==> config.mk <==
export PLATFORM = asap7
export DESIGN_NAME = tone_phase_accumulator
export DESIGN_NICKNAME = d
export VERILOG_FILES = /design/src/rtl/tone_phase_accumulator.sv
export SDC_FILE = /design/constraint.sdc
export NUM_CORES = 1
export LEC_CHECK = 0
export BUFFER_PORTS_ARGS = -buffer_cell BUFx4_ASAP7_75t_R
export CORE_AREA = 1 1 20.4 20.6
export CORNER = TC
export DETAILED_ROUTE_END_ITERATION = 16
export DIE_AREA = 0 0 21.4 21.6
export GPL_ROUTABILITY_DRIVEN = 0
export MAX_ROUTING_LAYER = M5
export PLACE_DENSITY = 0.66
export SYNTH_ARGS = -nofsm -noshare
export SYNTH_HDL_FRONTEND = slang
export SYNTH_SLANG_ARGS = --single-unit
export TNS_END_PERCENT = 10
==> constraint.sdc <==
# times in ps, capacitances in fF
create_clock -name clk -period 1090 [get_ports clk]
set_input_delay 54.5 -clock clk [delete_from_list [all_inputs] [get_ports clk]]
set_output_delay 54.5 -clock clk [all_outputs]
set_load 10 [all_outputs]
==> src/rtl/tone_phase_accumulator.sv <==
// NCO phase stage: divides the system clock down to the audio sample rate, takes tuning
// words over valid/ready and advances a wrapping phase accumulator for the sine LUT.
module tone_phase_accumulator #(
   parameter int unsigned SAMPLE_DIV  = 520,
   parameter int unsigned ACC_W       = 24,
   parameter int unsigned GLIDE_SHIFT = 4
) (
   input  logic             clk,
   input  logic             reset,
   input  logic [ACC_W-1:0] tuning_word,
   input  logic             tw_valid,
   output logic             tw_ready,
   input  logic             note_on,
   input  logic             note_off,
   input  logic             glide_en,
   output logic [ACC_W-1:0] accumulator,
   output logic             sample_tick,
   output logic             active
);

   localparam int unsigned      CNT_W   = $clog2(SAMPLE_DIV);
   localparam logic [CNT_W-1:0] CNT_MAX = CNT_W'(SAMPLE_DIV - 1);

   typedef enum logic {
      IDLE = 1'b0,
      PLAY = 1'b1
   } state_e;

   state_e            state_q;
   logic [CNT_W-1:0]  cnt_q;
   logic              sample_tick_q;
   logic              active_q;
   logic [ACC_W-1:0]  acc_q;
   logic [ACC_W-1:0]  cur_tw_q;
   logic [ACC_W-1:0]  tgt_tw_q;
   logic [ACC_W-1:0]  pend_w_q;
   logic              pend_v_q;
   logic              start_q;
   logic              stop_q;

   logic              tick;
   logic              capture;
   logic [ACC_W-1:0]  new_tgt;
   logic signed [ACC_W:0] diff;
   logic signed [ACC_W:0] step;
   logic [ACC_W-1:0]  cur_tw_d;

   assign tick    = (cnt_q == CNT_MAX);
   assign capture = tw_valid & ~pend_v_q;
   // A word still waiting in the pending register becomes the target on this very tick.
   assign new_tgt = pend_v_q ? pend_w_q : tgt_tw_q;

   // Next increment while playing: jump straight to the target, or close a fixed
   // fraction of the remaining distance and snap once that fraction rounds to zero.
   always_comb begin
      // NOTE: every output of a combinational block gets a default first, so no path
      // leaves it unassigned and no latch is inferred.
      cur_tw_d = new_tgt;
      diff     = $signed({1'b0, new_tgt}) - $signed({1'b0, cur_tw_q});
      step     = diff >>> GLIDE_SHIFT;
      if (glide_en && (step != '0)) begin
         cur_tw_d = cur_tw_q + step[ACC_W-1:0];
      end
   end

   // NOTE: sequential state uses non-blocking assignments only, so every register
   // samples the pre-edge values regardless of statement order.
   always_ff @(posedge clk) begin
      if (reset) begin
         state_q       <= IDLE;
         cnt_q         <= '0;
         sample_tick_q <= 1'b0;
         active_q      <= 1'b0;
         acc_q         <= '0;
         cur_tw_q      <= '0;
         tgt_tw_q      <= '0;
         pend_w_q      <= '0;
         pend_v_q      <= 1'b0;
         start_q       <= 1'b0;
         stop_q        <= 1'b0;
      end else begin
         cnt_q         <= tick ? '0 : cnt_q + CNT_W'(1);
         sample_tick_q <= tick;

         // Capture needs an empty pending slot, so it never collides with consumption.
         if (tick && pend_v_q) begin
            tgt_tw_q <= pend_w_q;
            pend_v_q <= 1'b0;
         end
         if (capture) begin
            pend_w_q <= tuning_word;
            pend_v_q <= 1'b1;
         end

         // A pulse landing on the tick cycle itself is kept for the following tick.
         if (tick) begin
            start_q <= note_on;
            stop_q  <= note_off;
         end else begin
            start_q <= start_q | note_on;
            stop_q  <= stop_q | note_off;
         end

         if (tick) begin
            unique case (state_q)
               IDLE: begin
                  if (start_q) begin
                     state_q  <= PLAY;
                     active_q <= 1'b1;
                     acc_q    <= '0;
                     cur_tw_q <= new_tgt;
                  end
               end
               PLAY: begin
                  if (start_q) begin
                     acc_q    <= '0;
                     cur_tw_q <= new_tgt;
                  end else if (stop_q) begin
                     state_q  <= IDLE;
                     active_q <= 1'b0;
                     acc_q    <= '0;
                  end else begin
                     acc_q    <= acc_q + cur_tw_q;
                     cur_tw_q <= cur_tw_d;
                  end
               end
            endcase
         end
      end
   end

   assign tw_ready    = ~pend_v_q;
   assign accumulator = acc_q;
   assign sample_tick = sample_tick_q;
   assign active      = active_q;

endmodule

==> asap7_excerpts/config.mk <==
# From asap7/config.mk (excerpt)
# The design's config.mk overrides what is set with ?=.
export DONT_USE_CELLS          = *x1p*_ASAP7* *xp*_ASAP7*
export DONT_USE_CELLS          += SDF* ICG*
export PLACE_DENSITY ?= 0.60
export MIN_ROUTING_LAYER       ?= M2
export MIN_CLK_ROUTING_LAYER   ?= M4
export MAX_ROUTING_LAYER       ?= M7
==> asap7_excerpts/tech.lef <==
# From asap7/lef/asap7_tech_1x_201209.lef (excerpt)
LAYER M2
  TYPE ROUTING ;
  DIRECTION HORIZONTAL ;
  WIDTH 0.018 ;
  PITCH 0.045 0.036 ;
END M2
LAYER M3
  TYPE ROUTING ;
  DIRECTION VERTICAL ;
  PITCH 0.036 ;
  WIDTH 0.018 ;
END M3
LAYER M4
  TYPE ROUTING ;
  DIRECTION HORIZONTAL ;
  PITCH 0.048 ;
  WIDTH 0.024 ;
END M4
LAYER M5
  TYPE ROUTING ;
  DIRECTION VERTICAL ;
  PITCH 0.048 ;
  WIDTH 0.024 ;
END M5
LAYER M6
  TYPE ROUTING ;
  DIRECTION HORIZONTAL ;
  PITCH 0.064 ;
  WIDTH 0.032 ;
END M6
LAYER M7
  TYPE ROUTING ;
  DIRECTION VERTICAL ;
  PITCH 0.064 ;
  WIDTH 0.032 ;
  TYPE ROUTING ;
  DIRECTION VERTICAL ;
END M7
# From asap7/lef/asap7sc7p5t_28_R_1x_220121a.lef (excerpt)
SITE asap7sc7p5t
  CLASS CORE ;
  SIZE 0.054 BY 0.270 ;
END asap7sc7p5t
==> asap7_excerpts/setRC.tcl <==
# From asap7/setRC.tcl (excerpt)
# Resistance in kohm and capacitance in fF, per um of wire. Final timing uses extracted values instead.
set_layer_rc -layer M2 -resistance 4.62311E-02 -capacitance 1.84542E-01
set_layer_rc -layer M3 -resistance 3.63251E-02 -capacitance 1.53955E-01
set_layer_rc -layer M4 -resistance 2.03083E-02 -capacitance 1.89434E-01
set_layer_rc -layer M5 -resistance 1.93005E-02 -capacitance 1.71593E-01
set_layer_rc -layer M6 -resistance 1.18619E-02 -capacitance 1.76146E-01
set_layer_rc -layer M7 -resistance 1.25311E-02 -capacitance 1.47030E-01
set_wire_rc -signal -resistance 3.23151E-02 -capacitance 1.73323E-01
set_wire_rc -clock -resistance 5.13971E-02 -capacitance 1.44549E-01
==> asap7_excerpts/cells.lib <==
/* Excerpt of the cell library that the flow read, with its values unchanged. Cells: for some kinds
   of gate, the type with the most total area after synthesis. It also covers part of the worst
   setup path after synthesis. Delay tables are given for some arcs of that path, cut to the rows
   and columns near its slews and loads. Of an arc's conditions, only those that set its delay on
   the path are kept. Further tables are examples, with their first few index points only. Units and
   nominal conditions, the same in each file, are given once. Everything else is left out. */
/* asap7/lib/NLDM/asap7sc7p5t_AO_RVT_TT_nldm_211120.lib.gz */
library (asap7sc7p5t_AO_RVT_TT_nldm_211120) {
  delay_model : table_lookup;
  capacitive_load_unit (1,ff);
  leakage_power_unit : "1pW";
  time_unit : "1ps";
  voltage_unit : "1V";
  nom_temperature : 25;
  nom_voltage : 0.7;
  operating_conditions (PVT_0P7V_25C) {
    process : 1;
    temperature : 25;
    voltage : 0.7;
  }
  lu_table_template (delay_template_7x7_x1) {
    variable_1 : input_net_transition;
    variable_2 : total_output_net_capacitance;
  }
  cell (AO211x2_ASAP7_75t_R) {
    area : 0.23328;
    pin (Y) {
      direction : output;
      function : "(A1 * A2) + (B) + (C)";
      timing () {
        related_pin : "A2";
        timing_sense : positive_unate;
        timing_type : combinational;
        cell_rise (delay_template_7x7_x1) {
          index_1 ("5, 10, 20");
          index_2 ("1.44, 2.88");
          values ( \
            "26.6985, 30.6205", \
            "27.8398, 31.7463", \
            "30.0779, 33.9826" \
          );
        }
      }
    }
    pin (A1) {
      direction : input;
      capacitance : 0.904652;
    }
    pin (A2) {
      direction : input;
      capacitance : 0.85239;
    }
    pin (B) {
      direction : input;
      capacitance : 0.820134;
    }
    pin (C) {
      direction : input;
      capacitance : 0.859869;
    }
  }
}
/* asap7/lib/NLDM/asap7sc7p5t_OA_RVT_TT_nldm_211120.lib.gz */
library (asap7sc7p5t_OA_RVT_TT_nldm_211120) {
  lu_table_template (delay_template_7x7_x1) {
    variable_1 : input_net_transition;
    variable_2 : total_output_net_capacitance;
  }
  cell (OA211x2_ASAP7_75t_R) {
    area : 0.11664;
    pin (Y) {
      direction : output;
      function : "(A1 * B * C) + (A2 * B * C)";
      timing () {
        related_pin : "A1";
        timing_sense : positive_unate;
        timing_type : combinational;
        cell_rise (delay_template_7x7_x1) {
          index_1 ("5, 10, 20");
          index_2 ("1.44, 2.88");
          values ( \
            "26.0492, 30.1948", \
            "27.4444, 31.5952", \
            "30.5091, 34.6449" \
          );
        }
      }
    }
    pin (A1) {
      direction : input;
      capacitance : 0.488092;
    }
    pin (A2) {
      direction : input;
      capacitance : 0.516908;
    }
    pin (B) {
      direction : input;
      capacitance : 0.393812;
    }
    pin (C) {
      direction : input;
      capacitance : 0.404454;
    }
  }
}
/* asap7/lib/NLDM/asap7sc7p5t_SEQ_RVT_TT_nldm_220123.lib */
library (asap7sc7p5t_SEQ_RVT_TT_nldm_220123) {
  lu_table_template (delay_template_7x7) {
    variable_1 : input_net_transition;
    variable_2 : total_output_net_capacitance;
  }
  power_lut_template (passive_power_template_7x1) {
    variable_1 : input_transition_time;
  }
  cell (DFFHQNx1_ASAP7_75t_R) {
    area : 0.2916;
    leakage_power () {
      value : 229.737;
    }
    pin (QN) {
      direction : output;
      function : "IQN";
      timing () {
        related_pin : "CLK";
        timing_sense : non_unate;
        timing_type : rising_edge;
        cell_fall (delay_template_7x7) {
          index_1 ("5, 10");
          index_2 ("5.76, 11.52, 23.04");
          values ( \
            "71.3712, 92.0028, 130.155", \
            "73.1098, 93.7363, 131.906" \
          );
        }
      }
    }
    pin (CLK) {
      direction : input;
      capacitance : 0.474736;
      internal_power () {
        when : "(!D * !QN)";
        fall_power (passive_power_template_7x1) {
          index_1 ("5, 10, 20");
          values ( \
            "0.573837, 0.570405, 0.564506" \
          );
        }
      }
    }
    pin (D) {
      direction : input;
      capacitance : 0.558822;
    }
    ff (IQN,IQNN) {
      clocked_on : "CLK";
      next_state : "!D";
    }
  }
}
/* asap7/lib/NLDM/asap7sc7p5t_SIMPLE_RVT_TT_nldm_211120.lib.gz */
library (asap7sc7p5t_SIMPLE_RVT_TT_nldm_211120) {
  lu_table_template (delay_template_7x7_x1) {
    variable_1 : input_net_transition;
    variable_2 : total_output_net_capacitance;
  }
  cell (FAx1_ASAP7_75t_R) {
    area : 0.20412;
    pin (CON) {
      direction : output;
      function : "(!A * !B) + (!A * !CI) + (!B * !CI)";
      timing () {
        related_pin : "CI";
        timing_sense : negative_unate;
        timing_type : combinational;
        when : "(!A * B)";
        cell_rise (delay_template_7x7_x1) {
          index_1 ("10, 20, 40");
          index_2 ("0.72, 1.44, 2.88, 5.76");
          values ( \
            "20.0723, 25.8776, 37.3081, 60.1437", \
            "23.0903, 28.9828, 40.3977, 63.193", \
            "29.4827, 35.5839, 47.0042, 69.6555" \
          );
        }
      }
    }
    pin (SN) {
      direction : output;
      function : "(A * B * !CI) + (A * !B * CI) + (!A * B * CI) + (!A * !B * !CI)";
    }
    pin (A) {
      direction : input;
      capacitance : 1.82696;
    }
    pin (B) {
      direction : input;
      capacitance : 1.99671;
    }
    pin (CI) {
      direction : input;
      capacitance : 1.49446;
    }
  }
  cell (NAND2x1_ASAP7_75t_R) {
    area : 0.08748;
    leakage_power () {
      value : 91.2355;
    }
    pin (Y) {
      direction : output;
      function : "(!A) + (!B)";
    }
    pin (A) {
      direction : input;
      capacitance : 0.990183;
    }
    pin (B) {
      direction : input;
      capacitance : 0.990331;
    }
  }
  cell (OR3x1_ASAP7_75t_R) {
    area : 0.08748;
    pin (Y) {
      direction : output;
      function : "(A) + (B) + (C)";
      timing () {
        related_pin : "A";
        timing_sense : positive_unate;
        timing_type : combinational;
        cell_fall (delay_template_7x7_x1) {
          index_1 ("20, 40, 80");
          index_2 ("0.72, 1.44");
          values ( \
            "29.6559, 33.2429", \
            "35.1281, 38.7962", \
            "43.2963, 47.0516" \
          );
        }
      }
    }
    pin (A) {
      direction : input;
      capacitance : 0.591509;
    }
    pin (B) {
      direction : input;
      capacitance : 0.553062;
    }
    pin (C) {
      direction : input;
      capacitance : 0.553348;
    }
  }
  cell (XNOR2x2_ASAP7_75t_R) {
    area : 0.16038;
    leakage_power () {
      value : 236.537;
    }
    pin (Y) {
      direction : output;
      function : "(A * B) + (!A * !B)";
    }
    pin (A) {
      direction : input;
      capacitance : 0.972655;
    }
    pin (B) {
      direction : input;
      capacitance : 0.940348;
    }
  }
  cell (XOR2x2_ASAP7_75t_R) {
    area : 0.16038;
    pin (Y) {
      direction : output;
      function : "(A * !B) + (!A * B)";
      timing () {
        related_pin : "B";
        timing_sense : negative_unate;
        timing_type : combinational;
        when : "A";
        cell_rise (delay_template_7x7_x1) {
          index_1 ("10, 20, 40");
          index_2 ("1.44, 2.88");
          values ( \
            "34.2749, 38.0655", \
            "37.7394, 41.5295", \
            "43.6157, 47.4716" \
          );
        }
      }
    }
    pin (A) {
      direction : input;
      capacitance : 0.920837;
    }
    pin (B) {
      direction : input;
      capacitance : 0.972031;
    }
  }
}
* Cells and area after synthesis, for the excerpt's cell types
Instances and area:
- DFFHQNx1 | number 112, area 32.659 um2
- XNOR2x2 | number 97, area 15.557 um2
- NAND2x1 | number 134, area 11.722 um2
- OA211x2 | number 91, area 10.614 um2
- XOR2x2 | number 33, area 5.293 um2
- OR3x1 | number 41, area 3.587 um2
- AO211x2 | number 7, area 1.633 um2
- FAx1 | number 2, area 0.408 um2
- other types (33) | number 689, area 66.324 um2
- total | number 1206, area 147.797 um2

* Slew, load and delay along the worst setup path after synthesis
No wires, ideal clock.
Launch: path kind register to register, clock arrival at the launching flip-flop 0.0 ps
Arcs:
- DFFHQNx1 | arc CLK to QN, transitions rise to fall, slew at the input 0.0 ps, load 11.74 fF, cell delay 91.0 ps
- BUFx6f | arc A to Y, transitions fall to fall, slew at the input 90.3 ps, load 9.27 fF, cell delay 42.1 ps
- NAND2x1 | arc A to Y, transitions fall to rise, slew at the input 18.1 ps, load 0.97 fF, cell delay 16.1 ps
- OA21x2 | arc B to Y, transitions rise to rise, slew at the input 17.6 ps, load 2.38 fF, cell delay 27.1 ps
- XNOR2x2 | arc B to Y, transitions rise to fall, slew at the input 16.3 ps, load 1.46 fF, cell delay 37.3 ps
- OA211x2 | arc B to Y, transitions fall to fall, slew at the input 12.3 ps, load 2.58 fF, cell delay 40.8 ps
- OR2x2 | arc A to Y, transitions fall to fall, slew at the input 19.5 ps, load 0.96 fF, cell delay 26.0 ps
- XOR2x2 | arc B to Y, transitions fall to fall, slew at the input 9.6 ps, load 2.63 fF, cell delay 30.5 ps
- AND2x2 | arc B to Y, transitions fall to fall, slew at the input 15.9 ps, load 1.49 fF, cell delay 23.0 ps
- FAx1 | arc CI to CON, transitions fall to rise, slew at the input 10.2 ps, load 2.62 fF, cell delay 35.3 ps
- INVx1 | arc A to Y, transitions rise to fall, slew at the input 65.1 ps, load 1.49 fF, cell delay 21.8 ps
- FAx1 | arc CI to CON, transitions fall to rise, slew at the input 24.5 ps, load 3.26 fF, cell delay 44.9 ps
- INVx1 | arc A to Y, transitions rise to fall, slew at the input 76.7 ps, load 1.56 fF, cell delay 24.0 ps
- OR3x1 | arc A to Y, transitions fall to fall, slew at the input 27.2 ps, load 0.87 fF, cell delay 32.4 ps
- AOI221x1 | arc C to Y, transitions fall to rise, slew at the input 13.2 ps, load 0.86 fF, cell delay 15.7 ps
- AO211x2 | arc C to Y, transitions rise to rise, slew at the input 22.9 ps, load 1.46 fF, cell delay 27.2 ps
- AO221x1 | arc A1 to Y, transitions rise to rise, slew at the input 13.4 ps, load 0.95 fF, cell delay 29.9 ps
- AO22x1 | arc B2 to Y, transitions rise to rise, slew at the input 15.5 ps, load 0.84 fF, cell delay 24.3 ps
- AO211x2 | arc A2 to Y, transitions rise to rise, slew at the input 14.2 ps, load 2.00 fF, cell delay 30.3 ps
- OA211x2 | arc A1 to Y, transitions rise to rise, slew at the input 15.7 ps, load 1.92 fF, cell delay 30.6 ps
- OAI21x1 | arc A2 to Y, transitions rise to fall, slew at the input 16.5 ps, load 2.83 fF, cell delay 16.8 ps
- AO31x2 | arc A2 to Y, transitions fall to fall, slew at the input 23.4 ps, load 1.32 fF, cell delay 23.6 ps
- AO221x1 | arc B2 to Y, transitions fall to fall, slew at the input 8.9 ps, load 0.96 fF, cell delay 29.7 ps
- XOR2x2 | arc B to Y, transitions fall to rise, slew at the input 13.9 ps, load 0.48 fF, cell delay 33.1 ps
- OA211x2 | arc A1 to Y, transitions rise to rise, slew at the input 8.7 ps, load 0.56 fF, cell delay 24.5 ps
At the end point: arrival 778.0 ps, data required time 1069.9 ps, slack 291.9 ps

==> reports/results.txt <==
Data required, critical path = 1149 ps
Drt first pass iters = 4
Yosys top cell area share = 22.1%
Main synth FF type = DFFHQNx1
Clock buffer count from CTS = 9
Outcome = finished clean
Share of flip-flops with an asynchronous set or reset = 0%
Root Buffer = BUFx4
Syn Inst Count = 1,206
Die area = 462 um2
Total number of vias = 10,322
Final nets = 1,236
Vias in the first global route = 9,236
First-pass GRT wire length = 4640 um
Most common cell after layout, fill and taps aside = NAND2x1
Final Skew = 5.98 ps
PortBufs = 56
Largest net degree at the start of global routing = 93
Top cells by area, synth = DFFHQNx1, XNOR2x2, NAND2x1
Post-route setup TNS = 0 ps
Initial DRC Count = 281
RSZ-0062 raised after global routing = false
Synth Area per Inst = 0.123 um2
DR vias/cell = 7.63
Syn. warnings = 1
Area Overhead vs Synth = 4.81%
Total grt overflow = 0
Area of the mapped netlist = 148 um2
Post-route DRC = 0
Final Core Density = 41.2%
Startpoint types = flip-flop
CTS tree = done
Final hold violations = 0
Synth Register Bits = 112
IO Pins = 57
Final Critical Period = 828 ps
Die Y = 21.6 um
Syn nets = 1,238
Largest area contributor in the netlist = DFFHQNx1
H-tree levels = 3
Critical Path Sink Type = flip-flop
Max Fclk = 1210 MHz
Hold Path Class = in -> reg
WL M2 = 1380 um
Maxcap violations = 0
Post-CTS Hold Buffers = 0
# rows = 72
Wire per inst = 2.18 um
Drt total wl = 2950 um
Worst-Margin Slew = 221 ps
Fillers = 1,869
Leak pwr = 145 nW
GRT Util Overall = 10.0%
Clock sink count = 112
Pins Over Slew Limit = 0
Seq/Total Area, Yosys = 22.1%
Post-synth cell types = 41
Detail Placement HPWL = 2280 um
Core area = 376 um2
Slew HR = 30.9%
Effective utilization at floorplan = 39.3%
# Post-CTS Setup Buffers = 0
Share of layout cells above drive strength 1 = 45.6%
Kind of critical path = reg -> reg
N_diodes = 0
Final Setup Violations = 0
PD cells = 2070 nW/um2
Routed Antenna Nets = 0
WL M4 = 185 um
R2R Setup Slk = 262 ps
WL M3 = 1340 um
Crit path DAT = 888 ps
Post-CTS sizing = 0
Commonest cells after routing, fill and taps aside = NAND2x1, DFFHQNx1, XNOR2x2
Crit share post-route = 76.0%
Maximum clock path buffer count = 2
VDD IR-drop max = 0.000909 V
Crit-path max FO = 22
Die width = 21.4 um
Reg clk slew, reported paths = 36 ps
Skew-Pair Late Insertion Delay = 72 ps
-- critical path, cell delays in order, from the launching register on --
cell and delay (ps):
DFFHQNx2 106, NAND2x1 33, OA21x2 31, XNOR2x2 39, OA211x2 43, OR2x2 27
XOR2x2 31, AND2x2 24, FAx1 41, INVx1 24, FAx1 50, INVx1 27
OR3x1 34, AOI221x1 18, AO211x2 30, AO221x1 31, AO22x1 25, AO211x2 32
OA211x2 32, OAI21x1 19, AO31x2 25, AO221x1 30, XOR2x2 34, OA211x2 25
-- routing by layer --
| layer | GRT usage, % | vias up | part of all wire [%] |
|---|---|---|---|
| M4 | 1.48 | 31 | 6.3 |
| M7 | - | - | 0 |
| M2 | 20.1 | 5682 | 47 |
| M6 | - | 0 | 0 |
| M1 | - | 4181 | - |
| M5 | 1.23 | 0 | 1.2 |
| M3 | 14.5 | 428 | 45 |
-- worst paths after layout --
kind | start | endpoint | cells past startpoint
worst max-delay path | pend_v_q | cur_tw_q[21] | 23
worst min-delay path | note_on | start_q | 2
worst max register to register | pend_v_q | cur_tw_q[21] | 23
worst min register to register | cnt_q[2] | cnt_q[2] | 2
-- synthesized netlist by cell type (41+ instances only) --
cell / count
INVx1: 93
BUFx2: 64
NOR2x1: 46
NAND2x1: 134
AND2x2: 67
AND3x1: 47
AO21x1: 58
MAJx2: 46
OA21x2: 81
DFFHQNx1: 112
XNOR2x2: 97
OA211x2: 91
OR3x1: 41
-- flip-flops by register name, summed over array words and instances (netlist names), 10 cells and up --
signal	count
cnt_q	10
accumulator	24
tgt_tw_q	24
pend_w_q	24
cur_tw_q	24
-- kinds of logic after synthesis --
family	share of synthesized area [%]
AND/OR/NAND/NOR	25.3
AO/OA/AOI/OAI	27.3
buffers and inverters	6.78
XOR/XNOR	14.1
flip-flops	22.1
adder cells (fa/ha/maj)	4.36
-- report_power, final --
group | total (W) | switching [W] | internal [W]
clock | 0.0000744 | 0.0000462 | 0.0000282
combinational | 0.000119 | 0.0000605 | 0.0000585
sequential | 0.000127 | 0.00000312 | 0.000124
-- per-stage QoR --
step / total power (W) / setup WS, ps / instances / instance area, um2 / hold slack [ps]
2_1_floorplan: 0.000240 / 292 / 1206 / 148 / 64.4
3_3_place_gp: 0.000250 / 284 / 1337 / 152 / 65.7
3_5_place_dp: 0.000251 / 268 / 1337 / 152 / 67.4
4_1_cts: 0.000321 / 266 / 1353 / 155 / 5.69
5_1_grt: 0.000330 / 239 / 1353 / 155 / 2.63
6_report: 0.000320 / 262 / 1353 / 155 / 9.59
-- area by class of cell --
class                      count  area (um2)  area share, %
multi-input combinational    926         105           67.9
sequential                   112        32.7           21.1
timing repair buffer          61        6.15           3.97
tap                          144        4.20           2.71
inverter                      94        4.14           2.67
clock buffer                  10        1.36          0.875
clock inverter                 6        1.27          0.819
No activity file was read; power rests on OpenSTA's default activity.
